[config.mk]
export PLATFORM = asap7
export DESIGN_NAME = micro_sequencer_flat
export DESIGN_NICKNAME = d
export VERILOG_FILES = /design/src/rtl/micro_sequencer_if.sv /design/src/rtl/micro_sequencer.sv /design/src/flat_wrapper.sv
export SDC_FILE = /design/constraint.sdc
export NUM_CORES = 1
export LEC_CHECK = 0
export BUFFER_PORTS_ARGS = -buffer_cell BUFx4_ASAP7_75t_R
export CAP_MARGIN = 20
export CORE_MARGIN = 0.75
export CORE_UTILIZATION = 53
export CORNER = BC
export CTS_CLUSTER_DIAMETER = 8
export DETAILED_ROUTE_END_ITERATION = 8
export PLACE_DENSITY_LB_ADDON = 0.2
export SLEW_MARGIN = 20
export SYNTH_ARGS = -nofsm -noshare
export SYNTH_HDL_FRONTEND = slang
export SYNTH_SLANG_ARGS = --single-unit
[constraint.sdc]
# times in ps, capacitances in fF
create_clock -name clk -period 200 [get_ports clk]
set_input_delay 20 -clock clk [delete_from_list [all_inputs] [get_ports clk]]
set_output_delay 20 -clock clk [all_outputs]
set_load 0.5 [all_outputs]
[src/rtl/micro_sequencer_if.sv]
// Control bundle between the SAP microsequencer and its datapath: run/step/opcode in,
// T-state ring, one-hot-per-step control word and status out.
interface micro_sequencer_if #(
    parameter int COUNT_W = 8
) ();
    logic               run;
    logic               step;
    logic [3:0]         opcode;
    logic [5:0]         t;
    logic               ep;
    logic               cp;
    logic               lp;
    logic               lm;
    logic               epr;
    logic               li;
    logic               ei;
    logic               la;
    logic               ea;
    logic               lb;
    logic               ev;
    logic               n;
    logic               lo;
    logic               running;
    logic               halted;
    logic               illegal;
    logic [COUNT_W-1:0] instr_count;

    modport master (
        input  run, step, opcode,
        output t, ep, cp, lp, lm, epr, li, ei, la, ea, lb, ev, n, lo,
        output running, halted, illegal, instr_count
    );

    modport slave (
        output run, step, opcode,
        input  t, ep, cp, lp, lm, epr, li, ei, la, ea, lb, ev, n, lo,
        input  running, halted, illegal, instr_count
    );
endinterface

[src/rtl/micro_sequencer.sv]
// Registered microsequencer for the 8-bit SAP CPU: T-state ring, Moore control-word decode,
// run/single-step control, halt, optional early instruction end and retired-instruction count.
module micro_sequencer #(
    parameter bit EARLY_END = 1'b1,
    parameter int COUNT_W   = 8
) (
    input  logic              clk,
    input  logic              reset,
    micro_sequencer_if.master bus
);
    typedef enum logic [1:0] {S_IDLE, S_ACTIVE, S_HALT} state_t;

    localparam logic [3:0] OP_LDA = 4'b0000;
    localparam logic [3:0] OP_ADD = 4'b0001;
    localparam logic [3:0] OP_SUB = 4'b0010;
    localparam logic [3:0] OP_JMP = 4'b0011;
    localparam logic [3:0] OP_OUT = 4'b1110;
    localparam logic [3:0] OP_HLT = 4'b1111;

    // Control word bit order: {ep, cp, lp, lm, epr, li, ei, la, ea, lb, ev, n, lo}
    localparam logic [12:0] C_EP  = 13'h1000;
    localparam logic [12:0] C_CP  = 13'h0800;
    localparam logic [12:0] C_LP  = 13'h0400;
    localparam logic [12:0] C_LM  = 13'h0200;
    localparam logic [12:0] C_EPR = 13'h0100;
    localparam logic [12:0] C_LI  = 13'h0080;
    localparam logic [12:0] C_EI  = 13'h0040;
    localparam logic [12:0] C_LA  = 13'h0020;
    localparam logic [12:0] C_EA  = 13'h0010;
    localparam logic [12:0] C_LB  = 13'h0008;
    localparam logic [12:0] C_EV  = 13'h0004;
    localparam logic [12:0] C_N   = 13'h0002;
    localparam logic [12:0] C_LO  = 13'h0001;

    state_t             state_q;
    logic [2:0]         step_q;
    logic [5:0]         t_q;
    logic [COUNT_W-1:0] count_q;
    logic               illegal_q;
    logic               running_q;
    logic               halted_q;
    logic               at_last;
    logic [12:0]        ctl;

    function automatic logic [2:0] last_step(input logic [3:0] op);
        case (op)
            OP_LDA:         return 3'd4;
            OP_ADD, OP_SUB: return 3'd5;
            default:        return 3'd3;
        endcase
    endfunction

    function automatic logic is_defined(input logic [3:0] op);
        return (op == OP_LDA) || (op == OP_ADD) || (op == OP_SUB) ||
               (op == OP_JMP) || (op == OP_OUT) || (op == OP_HLT);
    endfunction

    // last_step() never returns below 3, so a stale opcode during fetch cannot end early
    assign at_last = EARLY_END ? (step_q == last_step(bus.opcode)) : (step_q == 3'd5);

    always_ff @(posedge clk) begin
        if (reset) begin
            state_q   <= S_IDLE;
            step_q    <= 3'd0;
            t_q       <= 6'd0;
            count_q   <= '0;
            illegal_q <= 1'b0;
            running_q <= 1'b0;
            halted_q  <= 1'b0;
        end else begin
            case (state_q)
                S_IDLE: begin
                    if (bus.run || bus.step) begin
                        state_q   <= S_ACTIVE;
                        step_q    <= 3'd0;
                        t_q       <= 6'b000001;
                        running_q <= 1'b1;
                    end
                end
                S_ACTIVE: begin
                    if (step_q == 3'd3 && !is_defined(bus.opcode))
                        illegal_q <= 1'b1;
                    if (step_q == 3'd3 && bus.opcode == OP_HLT) begin
                        state_q   <= S_HALT;
                        step_q    <= 3'd0;
                        t_q       <= 6'd0;
                        running_q <= 1'b0;
                        halted_q  <= 1'b1;
                    end else if (at_last) begin
                        count_q <= count_q + COUNT_W'(1);
                        step_q  <= 3'd0;
                        if (bus.run) begin
                            t_q <= 6'b000001;
                        end else begin
                            state_q   <= S_IDLE;
                            t_q       <= 6'd0;
                            running_q <= 1'b0;
                        end
                    end else begin
                        step_q <= step_q + 3'd1;
                        t_q    <= {t_q[4:0], 1'b0};
                    end
                end
                S_HALT: ;
                default: begin
                    state_q   <= S_IDLE;
                    t_q       <= 6'd0;
                    running_q <= 1'b0;
                end
            endcase
        end
    end

    always_comb begin
        ctl = '0;
        if (state_q == S_ACTIVE) begin
            case (step_q)
                3'd0: ctl = C_EP | C_LM;
                3'd1: ctl = C_CP;
                3'd2: ctl = C_EPR | C_LI;
                3'd3: begin
                    case (bus.opcode)
                        OP_LDA, OP_ADD, OP_SUB: ctl = C_EI | C_LM;
                        OP_JMP:                 ctl = C_EI | C_LP;
                        OP_OUT:                 ctl = C_EA | C_LO;
                        default:                ctl = '0;
                    endcase
                end
                3'd4: begin
                    case (bus.opcode)
                        OP_LDA:  ctl = C_EPR | C_LA;
                        OP_ADD:  ctl = C_EPR | C_LB;
                        OP_SUB:  ctl = C_EPR | C_LB | C_N;
                        default: ctl = '0;
                    endcase
                end
                3'd5: begin
                    case (bus.opcode)
                        OP_ADD:  ctl = C_EV | C_LA;
                        OP_SUB:  ctl = C_EV | C_LA | C_N;
                        default: ctl = '0;
                    endcase
                end
                default: ctl = '0;
            endcase
        end
    end

    assign {bus.ep, bus.cp, bus.lp, bus.lm, bus.epr, bus.li, bus.ei,
            bus.la, bus.ea, bus.lb, bus.ev, bus.n, bus.lo} = ctl;
    assign bus.t           = t_q;
    assign bus.running     = running_q;
    assign bus.halted      = halted_q;
    assign bus.illegal     = illegal_q;
    assign bus.instr_count = count_q;
endmodule

[src/flat_wrapper.sv]
// flat-port wrapper written by rule: the top's interface ports become plain ports
module micro_sequencer_flat 
#(
    parameter bit EARLY_END = 1'b1,
    parameter int COUNT_W   = 8
)
  (clk, reset, bus_run, bus_step, bus_opcode, bus_t, bus_ep, bus_cp, bus_lp, bus_lm, bus_epr, bus_li, bus_ei, bus_la, bus_ea, bus_lb, bus_ev, bus_n, bus_lo, bus_running, bus_halted, bus_illegal, bus_instr_count);
  micro_sequencer_if #(.COUNT_W(COUNT_W)) bus_i ();
  input  logic clk;
  input  logic reset;
  input wire logic [$bits(bus_i.run)-1:0] bus_run;
  input wire logic [$bits(bus_i.step)-1:0] bus_step;
  input wire logic [$bits(bus_i.opcode)-1:0] bus_opcode;
  output wire logic [$bits(bus_i.t)-1:0] bus_t;
  output wire logic [$bits(bus_i.ep)-1:0] bus_ep;
  output wire logic [$bits(bus_i.cp)-1:0] bus_cp;
  output wire logic [$bits(bus_i.lp)-1:0] bus_lp;
  output wire logic [$bits(bus_i.lm)-1:0] bus_lm;
  output wire logic [$bits(bus_i.epr)-1:0] bus_epr;
  output wire logic [$bits(bus_i.li)-1:0] bus_li;
  output wire logic [$bits(bus_i.ei)-1:0] bus_ei;
  output wire logic [$bits(bus_i.la)-1:0] bus_la;
  output wire logic [$bits(bus_i.ea)-1:0] bus_ea;
  output wire logic [$bits(bus_i.lb)-1:0] bus_lb;
  output wire logic [$bits(bus_i.ev)-1:0] bus_ev;
  output wire logic [$bits(bus_i.n)-1:0] bus_n;
  output wire logic [$bits(bus_i.lo)-1:0] bus_lo;
  output wire logic [$bits(bus_i.running)-1:0] bus_running;
  output wire logic [$bits(bus_i.halted)-1:0] bus_halted;
  output wire logic [$bits(bus_i.illegal)-1:0] bus_illegal;
  output wire logic [$bits(bus_i.instr_count)-1:0] bus_instr_count;
  assign bus_i.run = bus_run;
  assign bus_i.step = bus_step;
  assign bus_i.opcode = bus_opcode;
  assign bus_t = bus_i.t;
  assign bus_ep = bus_i.ep;
  assign bus_cp = bus_i.cp;
  assign bus_lp = bus_i.lp;
  assign bus_lm = bus_i.lm;
  assign bus_epr = bus_i.epr;
  assign bus_li = bus_i.li;
  assign bus_ei = bus_i.ei;
  assign bus_la = bus_i.la;
  assign bus_ea = bus_i.ea;
  assign bus_lb = bus_i.lb;
  assign bus_ev = bus_i.ev;
  assign bus_n = bus_i.n;
  assign bus_lo = bus_i.lo;
  assign bus_running = bus_i.running;
  assign bus_halted = bus_i.halted;
  assign bus_illegal = bus_i.illegal;
  assign bus_instr_count = bus_i.instr_count;
  micro_sequencer #(.EARLY_END(EARLY_END), .COUNT_W(COUNT_W)) u_core (.clk(clk), .reset(reset), .bus(bus_i));
endmodule
==> flow_summary_export.csv, run 1 <==
group,metric,value,unit
layout,n_antenna_cell,0,
layout,finalCoreUtilization,74.4,%
synthesis,synth_flop_cell,"DFFHQNx1",
timing,final.setup.tns,0,ps
cts,clkSlewWorstSetupHoldPaths,27,ps
pwr,ir_worst_vdd,0.00892,V
synthesis,postSynth.asyncResetShare,0,%
timing,worst_slack,3.08,ps
timing,number_of_endpoints_failing_setup_at_the_final_stage,0,
synthesis,synth_fp_nets,160,
setup_path,critical_path.max_stage_delay,49,ps
synthesis,post_synth.cell_area_avg,0.121,sq um
setup_path,crit_fanout,3,
cts,cts.root.buffer_cell,"BUFx2",
min_path,holdPathEnd,"u_core.bus.halted",
cts,clock_insertion_delay_at_the_later_pin_of_the_skew_report,35,ps
placed_design,place_congestion,0.500,
floorplan,core-area,33.1,sq um
routing,firstDrtPassIters,3,
floorplan,die_area,54.6,sq um
timing,final.min_clock_period,197,ps
synthesis,synthesized_area_fraction_occupied_by_ao_oa_aoi_and_oai_cells,20.6,%
timing,worstMarginPinSlew,59.4,ps
cts,clk_path_buf_depth,2,
setup_path,cp-end-kind,"primary output",
synthesis,yosys.area_share.adder,0,%
synthesis,synthDistinctLibCells,28,
setup_path,worst-r2r-setup-slack,12,ps
synthesis,synth_simple_gate_area_share,33.6,%
cts,tritoncts.num_buffers,3,
setup_path,crit_path_start,"u_core.step_q[1]",
synthesis,synth_seq_area_share,33.3,%
run_status,outcome,"finished, final reports clean",
global_route,total_congestion_overflow_after_global_routing,0,
synthesis,yosys.area_share.xor_xnor,1.82,%
layout,area_growth_from_synthesis_to_layout,33.8,%
min_path,min_path_type,"input pin to register",
setup_path,reg2reg_depth,7,
routing,finalWirelength,399,um
routing,drtIter0Drc,37,
run,cap_viol_max_count,0,
synthesis,synth_top_area_share,33.3,%
cts,htreeDepth,1,
synthesis,postSynthRegisterBits,21,
synthesis,largest_cells_by_area_after_synthesis,"DFFHQNx1 (33%), AND3x1 (8.1%), NOR2x1 (6.7%)",
placed_design,dp.final_hpwl,288,um
timing,grt_setup_unrepaired,"yes",
routing,detail_route.wl_per_cell,1.66,um
pwr,post-layout-total-power,0.338,mW
synthesis,synth_area_leader_cell,"DFFHQNx1",
setup_path,timing.critical_path.slowest_stage_cell,"DFFHQNx2",
global_route,grt_first_pass_wirelength,628,um
floorplan,pin_count,38,
routing,vias,1592,
routing,drc,0,
setup_path,worst_r2r_startpoint,"u_core.step_q[1]",
timing,maxSlewHeadroom,81.4,%
routing,vias_per_cell,6.63,
synthesis,yosys_warnings,1,
cts,quantity_of_hold_fixing_buffers_added_after_cts,0,
global_route,grt_max_degree,15,
setup_path,start_kind,"register",
pwr,cellPowerDensity,13700,nW/um^2
cts,tritoncts_clock_tree,"built",
timing,final.setup_skew,2.32,ps
layout,design.final.nets,207,
placed_design,buffer_ports.inserted,37,
floorplan,chipHeight,7.39,um
timing,finalHoldViolCount,0,
setup_path,cp_data_required_time,180,ps
min_path,min-delay-start,"reset",
setup_path,critPathArrivalTime,177,ps
timing,timing.fmax,5080,MHz
timing,hold-worst-slack,3.24,ps
setup_path,criticalPathCategory,"register to primary output",
synthesis,largest_family_of_logic_cells_by_synthesized_area,"simple AND/OR/NAND/NOR gates",
placed_design,dp_slack,13.4,ps
global_route,grt_usage,9.20,%
floorplan,floorplan.rows,21,
global_route,first_global_vias,1476,
routing,ant_nets,0,
timing,timing_max_transition_violations_final,0,
setup_path,worst_r2r_endpoint,"u_core.step_q[1]",
synthesis,post_synth_instance_area,18.4,sq um
synthesis,synth_cells,152,
min_path,hold_path_cells,2,
floorplan,floorplan.initialDensity,55.6,%
setup_path,worstPathCellList,"NOR2x1 -> AND2x2 -> AND2x4 -> AND5x2 -> BUFx4f",
floorplan,die_width,7.39,um
layout,post_route_cells_drive_above_1_share,47.0,%
pwr,leakage_power_total,16.9,nW
cts,numClockSinks,21,
timing,final.period_utilization,98.5,%
## flip-flops by register name, indices dropped and copies added, names as in the netlist
signal and flops:
u_core.bus.halted 1, u_core.bus.illegal 1, u_core.bus.instr_count 8, u_core.bus.running 1, u_core.bus.t 6, u_core.state_q 1, u_core.step_q 3
## cell families after synthesis
group                     after synthesis
AOI/OAI and AO/OA                      32
xor gates and xnor gates                2
buffers and inverters                  32
DFF                                    21
and+or+nand+nor                        65
## report_power, final
group          total, mW  internal [mW]  leakage, nW  switching, mW
sequential         0.163          0.161         3.54        0.00218
combinational     0.0678         0.0340         13.1         0.0338
clock              0.107         0.0544        0.359         0.0527
## stage by stage
stage / instance area (sq um) / instances
finish: 24.6 / 240
global route: 24.6 / 240
CTS: 24.0 / 237
detailed placement: 23.0 / 228
global placement: 23.0 / 228
floorplan: 18.4 / 152
## cells in the mapped netlist, types with 3 or more instances
library cell   n
AND3x1        17
OR4x1          3
AOI21x1        3
INVx1         23
OA21x2        11
OA33x2         5
NOR3x1         3
BUFx2          5
OAI21x1        5
BUFx6f         4
AND4x1         3
OA211x2        3
AND2x2         8
OR3x1          8
DFFHQNx1      21
NOR2x1        14
## area by class of cell
type	count	area, sq um
clock buffers	4	0.452
fillers	176	8.47
inverters	23	1.02
multi-input cells	99	10.6
flip-flops and latches	21	6.15
well taps	42	1.22
repair buffers	51	5.12
## cell usage in the layout, fill, tap and decap left out, drive strengths merged
cell | synthesis | routed
NAND3 | 1 | 1
AND5 | 1 | 1
NOR3 | 3 | 3
BUF | 9 | 55
OA211 | 3 | 3
XNOR2 | 1 | 1
OR4 | 3 | 3
AND3 | 17 | 17
AO21 | 3 | 3
AND4 | 4 | 4
OR5 | 2 | 2
NAND2 | 2 | 2
INV | 23 | 23
NOR2 | 14 | 14
OR2 | 2 | 2
AOI211 | 1 | 1
OA33 | 5 | 5
XOR2 | 1 | 1
OA21 | 11 | 11
OR3 | 8 | 8
AOI21 | 3 | 3
DFFHQN | 21 | 21
AOI221 | 1 | 1
OAI21 | 5 | 5
AND2 | 8 | 8
## worst max-delay path by stage
stage | to | slack [ps] | cells past startpoint
6_report | bus_ea | 3 | 5
3_5_place_dp | u_core.bus.instr_count[3] | 13 | 6
5_1_grt | bus_ev | -1 | 5
3_3_place_gp | u_core.bus.instr_count[3] | 14 | 6
4_1_cts | bus_ev | -1 | 5
2_1_floorplan | u_core.bus.instr_count[3] | 7 | 7
## routing by layer
layer  GRT usage, %  vias to the layer above  wire, um
M1                -                      619         -
M2             19.3                      842       137
M3             18.9                      102       206
M4             3.62                       29        35
M5             3.04                        0        19
M6                0                        0         0
M7                0                        -         0
## critical path, delay by kind of cell, from the launching register on
family	cells	cell delay, ps
simple gates	4	78
buf+inv	1	14
flops	1	49
## what timing repair did
action	in CTS	in global routing
setup endpoints to repair	8	7
setup buffers	5	4
endpoints found under the hold margin	0	0
gates cloned	0	0
resized for setup	4	9
pin swaps	1	3
Power figures use the tool's default switching activity.
==> run 2, diff against run 1 <==
--- a/config.mk
+++ b/config.mk
@@ -8,8 +8,9 @@
 export BUFFER_PORTS_ARGS = -buffer_cell BUFx4_ASAP7_75t_R
 export CAP_MARGIN = 20
 export CORE_MARGIN = 0.75
-export CORE_UTILIZATION = 53
+export CORE_UTILIZATION = 55
 export CORNER = BC
+export CTS_BUF_LIST = BUFx4_ASAP7_75t_R BUFx8_ASAP7_75t_R
 export CTS_CLUSTER_DIAMETER = 8
 export DETAILED_ROUTE_END_ITERATION = 8
 export PLACE_DENSITY_LB_ADDON = 0.2
==> flow_summary_export.csv, run 2 (same netlist as run 1, synthesis figures left out) <==
group,metric,value,unit
run_status,outcome,"finished, final reports clean",
floorplan,die_width,7.28,um
setup_path,cp_data_required_time,180,ps
pwr,power_frac_seq,51.6,%
cts,tritoncts_clock_tree,"built",
setup_path,worst_r2r_startpoint,"u_core.step_q[2]",
global_route,grt_max_degree,15,
timing,final.period_utilization,98.1,%
timing,final.setup_skew,1.46,ps
cts,clock_insertion_delay_at_the_later_pin_of_the_skew_report,39,ps
setup_path,worstPathCellList,"INVx2 -> AND2x4 -> AND4x1 -> AND3x1 -> BUFx4",
routing,firstDrtPassIters,2,
setup_path,reg2reg_depth,6,
setup_path,worst-r2r-setup-slack,14,ps
timing,maxSlewHeadroom,81.9,%
run,cap_viol_max_count,0,
setup_path,criticalPathCategory,"register to primary output",
pwr,leakage_power_total,16.4,nW
pwr,switching_power,0.0846,mW
setup_path,cp-end-kind,"primary output",
setup_path,timing.critical_path.to,"bus_lb",
cts,tritoncts.num_buffers,3,
pwr,ir_worst_vdd,0.00722,V
layout,area_growth_from_synthesis_to_layout,32.1,%
layout,flip_flop_count_of_the_largest_register_after_layout,8,
setup_path,critPathArrivalTime,176,ps
setup_path,start_kind,"register",
placed_design,place_congestion,0.486,
timing,hold-worst-slack,11.8,ps
placed_design,buffer_ports.inserted,37,
setup_path,worst_r2r_endpoint,"u_core.step_q[2]",
floorplan,core-area,32.5,sq um
timing,grt_setup_unrepaired,"yes",
layout,layout_commonest_cell,"BUFx4",
floorplan,pin_count,38,
setup_path,crit_path_start,"u_core.bus.running",
cts,clkSlewWorstSetupHoldPaths,19,ps
global_route,grt_first_pass_wirelength,614,um
layout,layout_common_cells,"BUFx4 (36), INVx1 (22), DFFHQNx1 (21), AND3x1 (17), NOR2x1 (14)",
layout,post_route_cells_drive_above_1_share,44.7,%
cts,htreeDepth,1,
timing,timing.fmax,5090,MHz
layout,n_antenna_cell,0,
global_route,grt_usage,9.05,%
layout,design.final.nets,206,
global_route,first_global_vias,1467,
routing,drc,0,
routing,vias_per_cell,6.45,
floorplan,floorplan.initialDensity,56.6,%
pwr,switching_share,26.7,%
floorplan,floorplan.rows,21,
cts,clk_path_buf_depth,2,
routing,vias,1542,
routing,ant_nets,0,
setup_path,cp_num_cells,5,
routing,detail_route.wl_per_cell,1.53,um
setup_path,crit_family,"simple AND/OR/NAND/NOR gates",
timing,number_of_endpoints_failing_setup_at_the_final_stage,0,
placed_design,dp.final_hpwl,284,um
placed_design,dp_slack,13.0,ps
global_route,total_congestion_overflow_after_global_routing,0,
setup_path,timing.critical_path.slowest_stage_cell,"DFFHQNx1",
timing,worst_slack,3.70,ps
timing,worstMarginPinSlew,57.9,ps
pwr,clkPwrFrac,27.6,%
pwr,cellPowerDensity,13000,nW/um^2
setup_path,critical_path.max_stage_delay,44,ps
routing,finalWirelength,366,um
timing,final.min_clock_period,196,ps
routing,drtIter0Drc,32,
min_path,min_path_type,"input pin to register",
floorplan,chipHeight,7.28,um
cts,cts.root.buffer_cell,"BUFx4",
pwr,internal-power,0.232,mW
timing,timing_max_transition_violations_final,0,
timing,finalHoldViolCount,0,
layout,final_cell_area,24.3,sq um
floorplan,die_area,53.0,sq um
pwr,comb_power_share,20.7,%
cts,numClockSinks,21,
setup_path,worst-path-buf-inv,2,
placed_design,place_area,23.1,sq um
setup_path,crit_fanout,5,
run 2: timing repair:
item,4_1_cts,5_1_grt
setup buffers,6,0
gates resized for setup,2,6
pin swaps,2,4
hold buffers,0,1
cloned,0,0
endpoints found under the hold margin,0,1
endpoints found under the setup margin,8,7
run 2: layout make-up:
cell class / count / area [sq um]
clock buffers: 3 / 0.306
clock inverters: 1 / 0.0583
fillers: 171 / 8.16
inverters: 23 / 1.02
multi-input cells: 99 / 10.6
flip-flops and latches: 21 / 6.12
well taps: 42 / 1.22
repair buffers: 50 / 4.96
run 2: stage by stage:
stage | power, mW | std cells | TNS (ps) | utilization [%]
detailed placement | 0.230 | 229 | 0 | 71.0
floorplan | 0.213 | 152 | 0 | -
CTS | 0.317 | 239 | 0 | 74.0
finish | 0.317 | 239 | 0 | 74.8
global placement | 0.230 | 229 | 0 | 71.0
global route | 0.325 | 239 | -1.94 | 74.8
run 2: worst min-delay path by stage:
stage,endpoint,start,cells after the start
final,u_core.bus.instr_count[0],reset,3
after global routing,u_core.bus.halted,reset,3
after CTS,u_core.bus.halted,reset,2
after detailed placement,u_core.bus.halted,u_core.bus.halted,1
after global placement,u_core.bus.halted,u_core.bus.halted,1
after floorplan,u_core.bus.instr_count[7],reset,2
run 2: power groups by stage:
| stage | registers (mW) | clock network, mW | logic [mW] |
|---|---|---|---|
| floorplan | 0.169 | 0 | 0.0438 |
| global placement | 0.169 | 0 | 0.0605 |
| detailed placement | 0.170 | 0 | 0.0610 |
| CTS | 0.164 | 0.0887 | 0.0650 |
| global route | 0.164 | 0.0928 | 0.0686 |
| finish | 0.164 | 0.0876 | 0.0657 |
run 2: per-layer routing:
metal / wire, um / up-vias / share of wire (%) / GRT usage [%]
M3: 190 / 91 / 52 / 19.9
M5: 12 / 0 / 3.3 / 2.84
M2: 131 / 819 / 36 / 18.7
M4: 31 / 16 / 8.5 / 2.70
M6: 0 / 0 / 0 / 0
M7: 0 / - / 0 / 0
M1: - / 616 / - / -
run 2: worst register-to-register path: cells and delay by family, from the launching register on:
family	cells	stage delay, ps
flip-flops	1	41
buffers and inverters	2	32
AND/OR/NAND/NOR	2	61
AO/OA/AOI/OAI	2	52
==> run 3, diff against run 2 <==
--- a/config.mk
+++ b/config.mk
@@ -7,8 +7,10 @@
 export LEC_CHECK = 0
 export BUFFER_PORTS_ARGS = -buffer_cell BUFx4_ASAP7_75t_R
 export CAP_MARGIN = 20
+export CELL_PAD_IN_SITES_DETAIL_PLACEMENT = 2
+export CELL_PAD_IN_SITES_GLOBAL_PLACEMENT = 2
 export CORE_MARGIN = 0.75
-export CORE_UTILIZATION = 55
+export CORE_UTILIZATION = 30
 export CORNER = BC
 export CTS_BUF_LIST = BUFx4_ASAP7_75t_R BUFx8_ASAP7_75t_R
 export CTS_CLUSTER_DIAMETER = 8
==> constraint.sdc (replaced) <==
# times in ps, capacitances in fF
create_clock -name clk -period 160 [get_ports clk]
set_input_delay 16 -clock clk [delete_from_list [all_inputs] [get_ports clk]]
set_output_delay 16 -clock clk [all_outputs]
set_load 0.5 [all_outputs]
==> flow_summary_export.csv, run 3 (same netlist as run 1, synthesis figures left out) <==
group,metric,value,unit
placed_design,buffer_ports.inserted,37,
placed_design,dp.final_hpwl,384,um
layout,flip_flop_count_of_the_largest_register_after_layout,8,
routing,vias_per_cell,6.00,
run_status,outcome,"finished with violations",
pwr,cellPowerDensity,14300,nW/um^2
timing,maxSlewHeadroom,80.5,%
cts,quantity_of_hold_fixing_buffers_added_after_cts,0,
timing,final.min_clock_period,202,ps
min_path,hold_path_cells,3,
cts,clk_path_buf_depth,2,
layout,layout_common_cells,"BUFx3 (34), BUFx4 (27), INVx1 (20), DFFHQNx1 (19), BUFx6f (17)",
setup_path,worst-path-buf-inv,3,
setup_path,worstPathCellList,"BUFx3 -> AND2x4 -> AND2x4 -> BUFx6f -> AO21x1 -> BUFx4f",
global_route,grt_first_pass_wirelength,845,um
setup_path,timing.critical_path.slowest_stage_cell,"DFFHQNx2",
placed_design,place_congestion,0.546,
routing,vias,1734,
layout,n_antenna_cell,0,
layout,layout_commonest_cell,"BUFx3",
floorplan,floorplan.rows,28,
setup_path,critical_path.max_stage_delay,54,ps
setup_path,cp_num_cells,6,
pwr,ir_worst_vdd,0.00362,V
cts,clkSlewWorstSetupHoldPaths,18,ps
setup_path,critPathArrivalTime,186,ps
cts,numClockSinks,21,
pwr,post-layout-total-power,0.423,mW
cts,htreeDepth,1,
routing,m4_length,19,um
cts,cts.root.buffer_cell,"BUFx4",
global_route,use_m3,17.1,%
routing,detail_route.wl_per_cell,1.85,um
placed_design,post-place-cells,267,
routing,ant_nets,0,
layout,design.final.nets,242,
timing,timing.fmax,4950,MHz
cts,tritoncts_clock_tree,"built",
layout,area_growth_from_synthesis_to_layout,60.4,%
routing,drt_m2_wl,211,um
setup_path,crit_fanout,4,
setup_path,crit_family,"flip-flops",
layout,final_cells,289,
routing,firstDrtPassIters,2,
timing,final.period_utilization,126,%
timing,worst_slack,-42.0,ps
run,cap_viol_max_count,0,
floorplan,die_area,87.0,sq um
floorplan,floorplan.initialDensity,31.3,%
timing,hold-worst-slack,9.82,ps
setup_path,cp_data_required_time,144,ps
timing,timing_max_transition_violations_final,0,
setup_path,criticalPathCategory,"register to primary output",
setup_path,reg2reg_depth,8,
setup_path,worst_r2r_startpoint,"u_core.step_q[1]",
floorplan,chipHeight,9.33,um
setup_path,start_kind,"register",
routing,drtIter0Drc,20,
global_route,m2_usage,15.5,%
global_route,gr-usage-m4,1.78,%
timing,worstMarginPinSlew,62.4,ps
global_route,grt_usage,7.65,%
min_path,min-delay-start,"reset",
global_route,grt_max_degree,13,
floorplan,pin_count,38,
cts,tritoncts.num_buffers,3,
routing,wl_m3,283,um
global_route,first_global_vias,1757,
timing,number_of_endpoints_failing_setup_at_the_final_stage,31,
layout,n_fill_cell,407,
timing,finalHoldViolCount,0,
global_route,grt_most_used_layer,"M3",
timing,grt_setup_unrepaired,"yes",
run_status,violations,"setup timing",
timing,final.setup_skew,2.34,ps
setup_path,cp-end-kind,"primary output",
setup_path,worst_r2r_endpoint,"u_core.step_q[0]",
layout,post_route_cells_drive_above_1_share,57.9,%
floorplan,die_width,9.33,um
routing,finalWirelength,534,um
routing,drc,0,
setup_path,crit_path_frequent_cell,"AND2x4",
cts,clock_insertion_delay_at_the_later_pin_of_the_skew_report,41,ps
global_route,total_congestion_overflow_after_global_routing,0,
min_path,min_path_type,"input pin to register",
timing,final.setup.tns,-779,ps
min_path,holdPathEnd,"u_core.bus.halted",
layout,finalCoreUtilization,50.2,%
setup_path,worst-r2r-setup-slack,-24,ps
pwr,leakage_power_total,23.6,nW
floorplan,core-area,58.8,sq um
[run 3: cell types whose count changed in the layout (fill, tap and decap cells not counted), moves of 6 or more]
cell and delta:
BUFx4f +6, BUFx3 +22, BUFx6f +17, BUFx4 -9
[run 3: how the worst max path moves through the flow]
stage / start / slack (ps) / end
global route: u_core.step_q[1] / -48 / bus_lp
CTS: u_core.step_q[2] / -39 / bus_lm
detailed placement: bus_opcode[0] / -24 / u_core.bus.instr_count[1]
finish: u_core.step_q[2] / -42 / bus_lm
global placement: u_core.step_q[1] / -24 / u_core.bus.instr_count[3]
floorplan: u_core.bus.instr_count[2] / -19 / u_core.bus.instr_count[7]
[run 3: power by group]
part           switching (mW)  internal (mW)  total [mW]
sequential            0.00323          0.202       0.205
clock                  0.0665         0.0474       0.114
combinational          0.0482         0.0557       0.104
[run 3: layout make-up]
class | instances | area (sq um) | share of cell area, %
clock buffer | 3 | 0.306 | 1.04
clock inverter | 1 | 0.0583 | 0.198
inverter | 23 | 1.11 | 3.76
multi-input combinational | 100 | 11.2 | 37.9
sequential | 21 | 6.15 | 20.9
tap | 56 | 1.63 | 5.54
timing repair buffer | 85 | 9.07 | 30.7
[run 3: worst min-delay path: cells and delay by family]
kind | cells | cell delay (ps)
compound gates | 1 | 8
buf+inv | 2 | 35
[run 3: metrics by stage]
| stage | setup slack, ps | area [sq um] |
|---|---|---|
| final | -42.0 | 29.5 |
| after detailed placement | -24.0 | 26.0 |
| after global routing | -47.9 | 29.5 |
| after global placement | -24.0 | 26.0 |
| after CTS | -39.2 | 29.0 |
| after floorplan | -19.5 | 19.0 |
[run 3: timing repair]
item / 4_1_cts / 5_1_grt
gates cloned: 1 / 0
setup endpoints to repair: 33 / 35
setup buffers: 14 / 3
pin swaps: 23 / 12
gates resized for setup: 40 / 8
[run 3: metal layers]
metal / up-vias / part of all wire [%]
M7: - / 0
M6: 0 / 0
M5: 0 / 3.7
M4: 28 / 3.6
M3: 63 / 53
M2: 954 / 40
M1: 689 / -
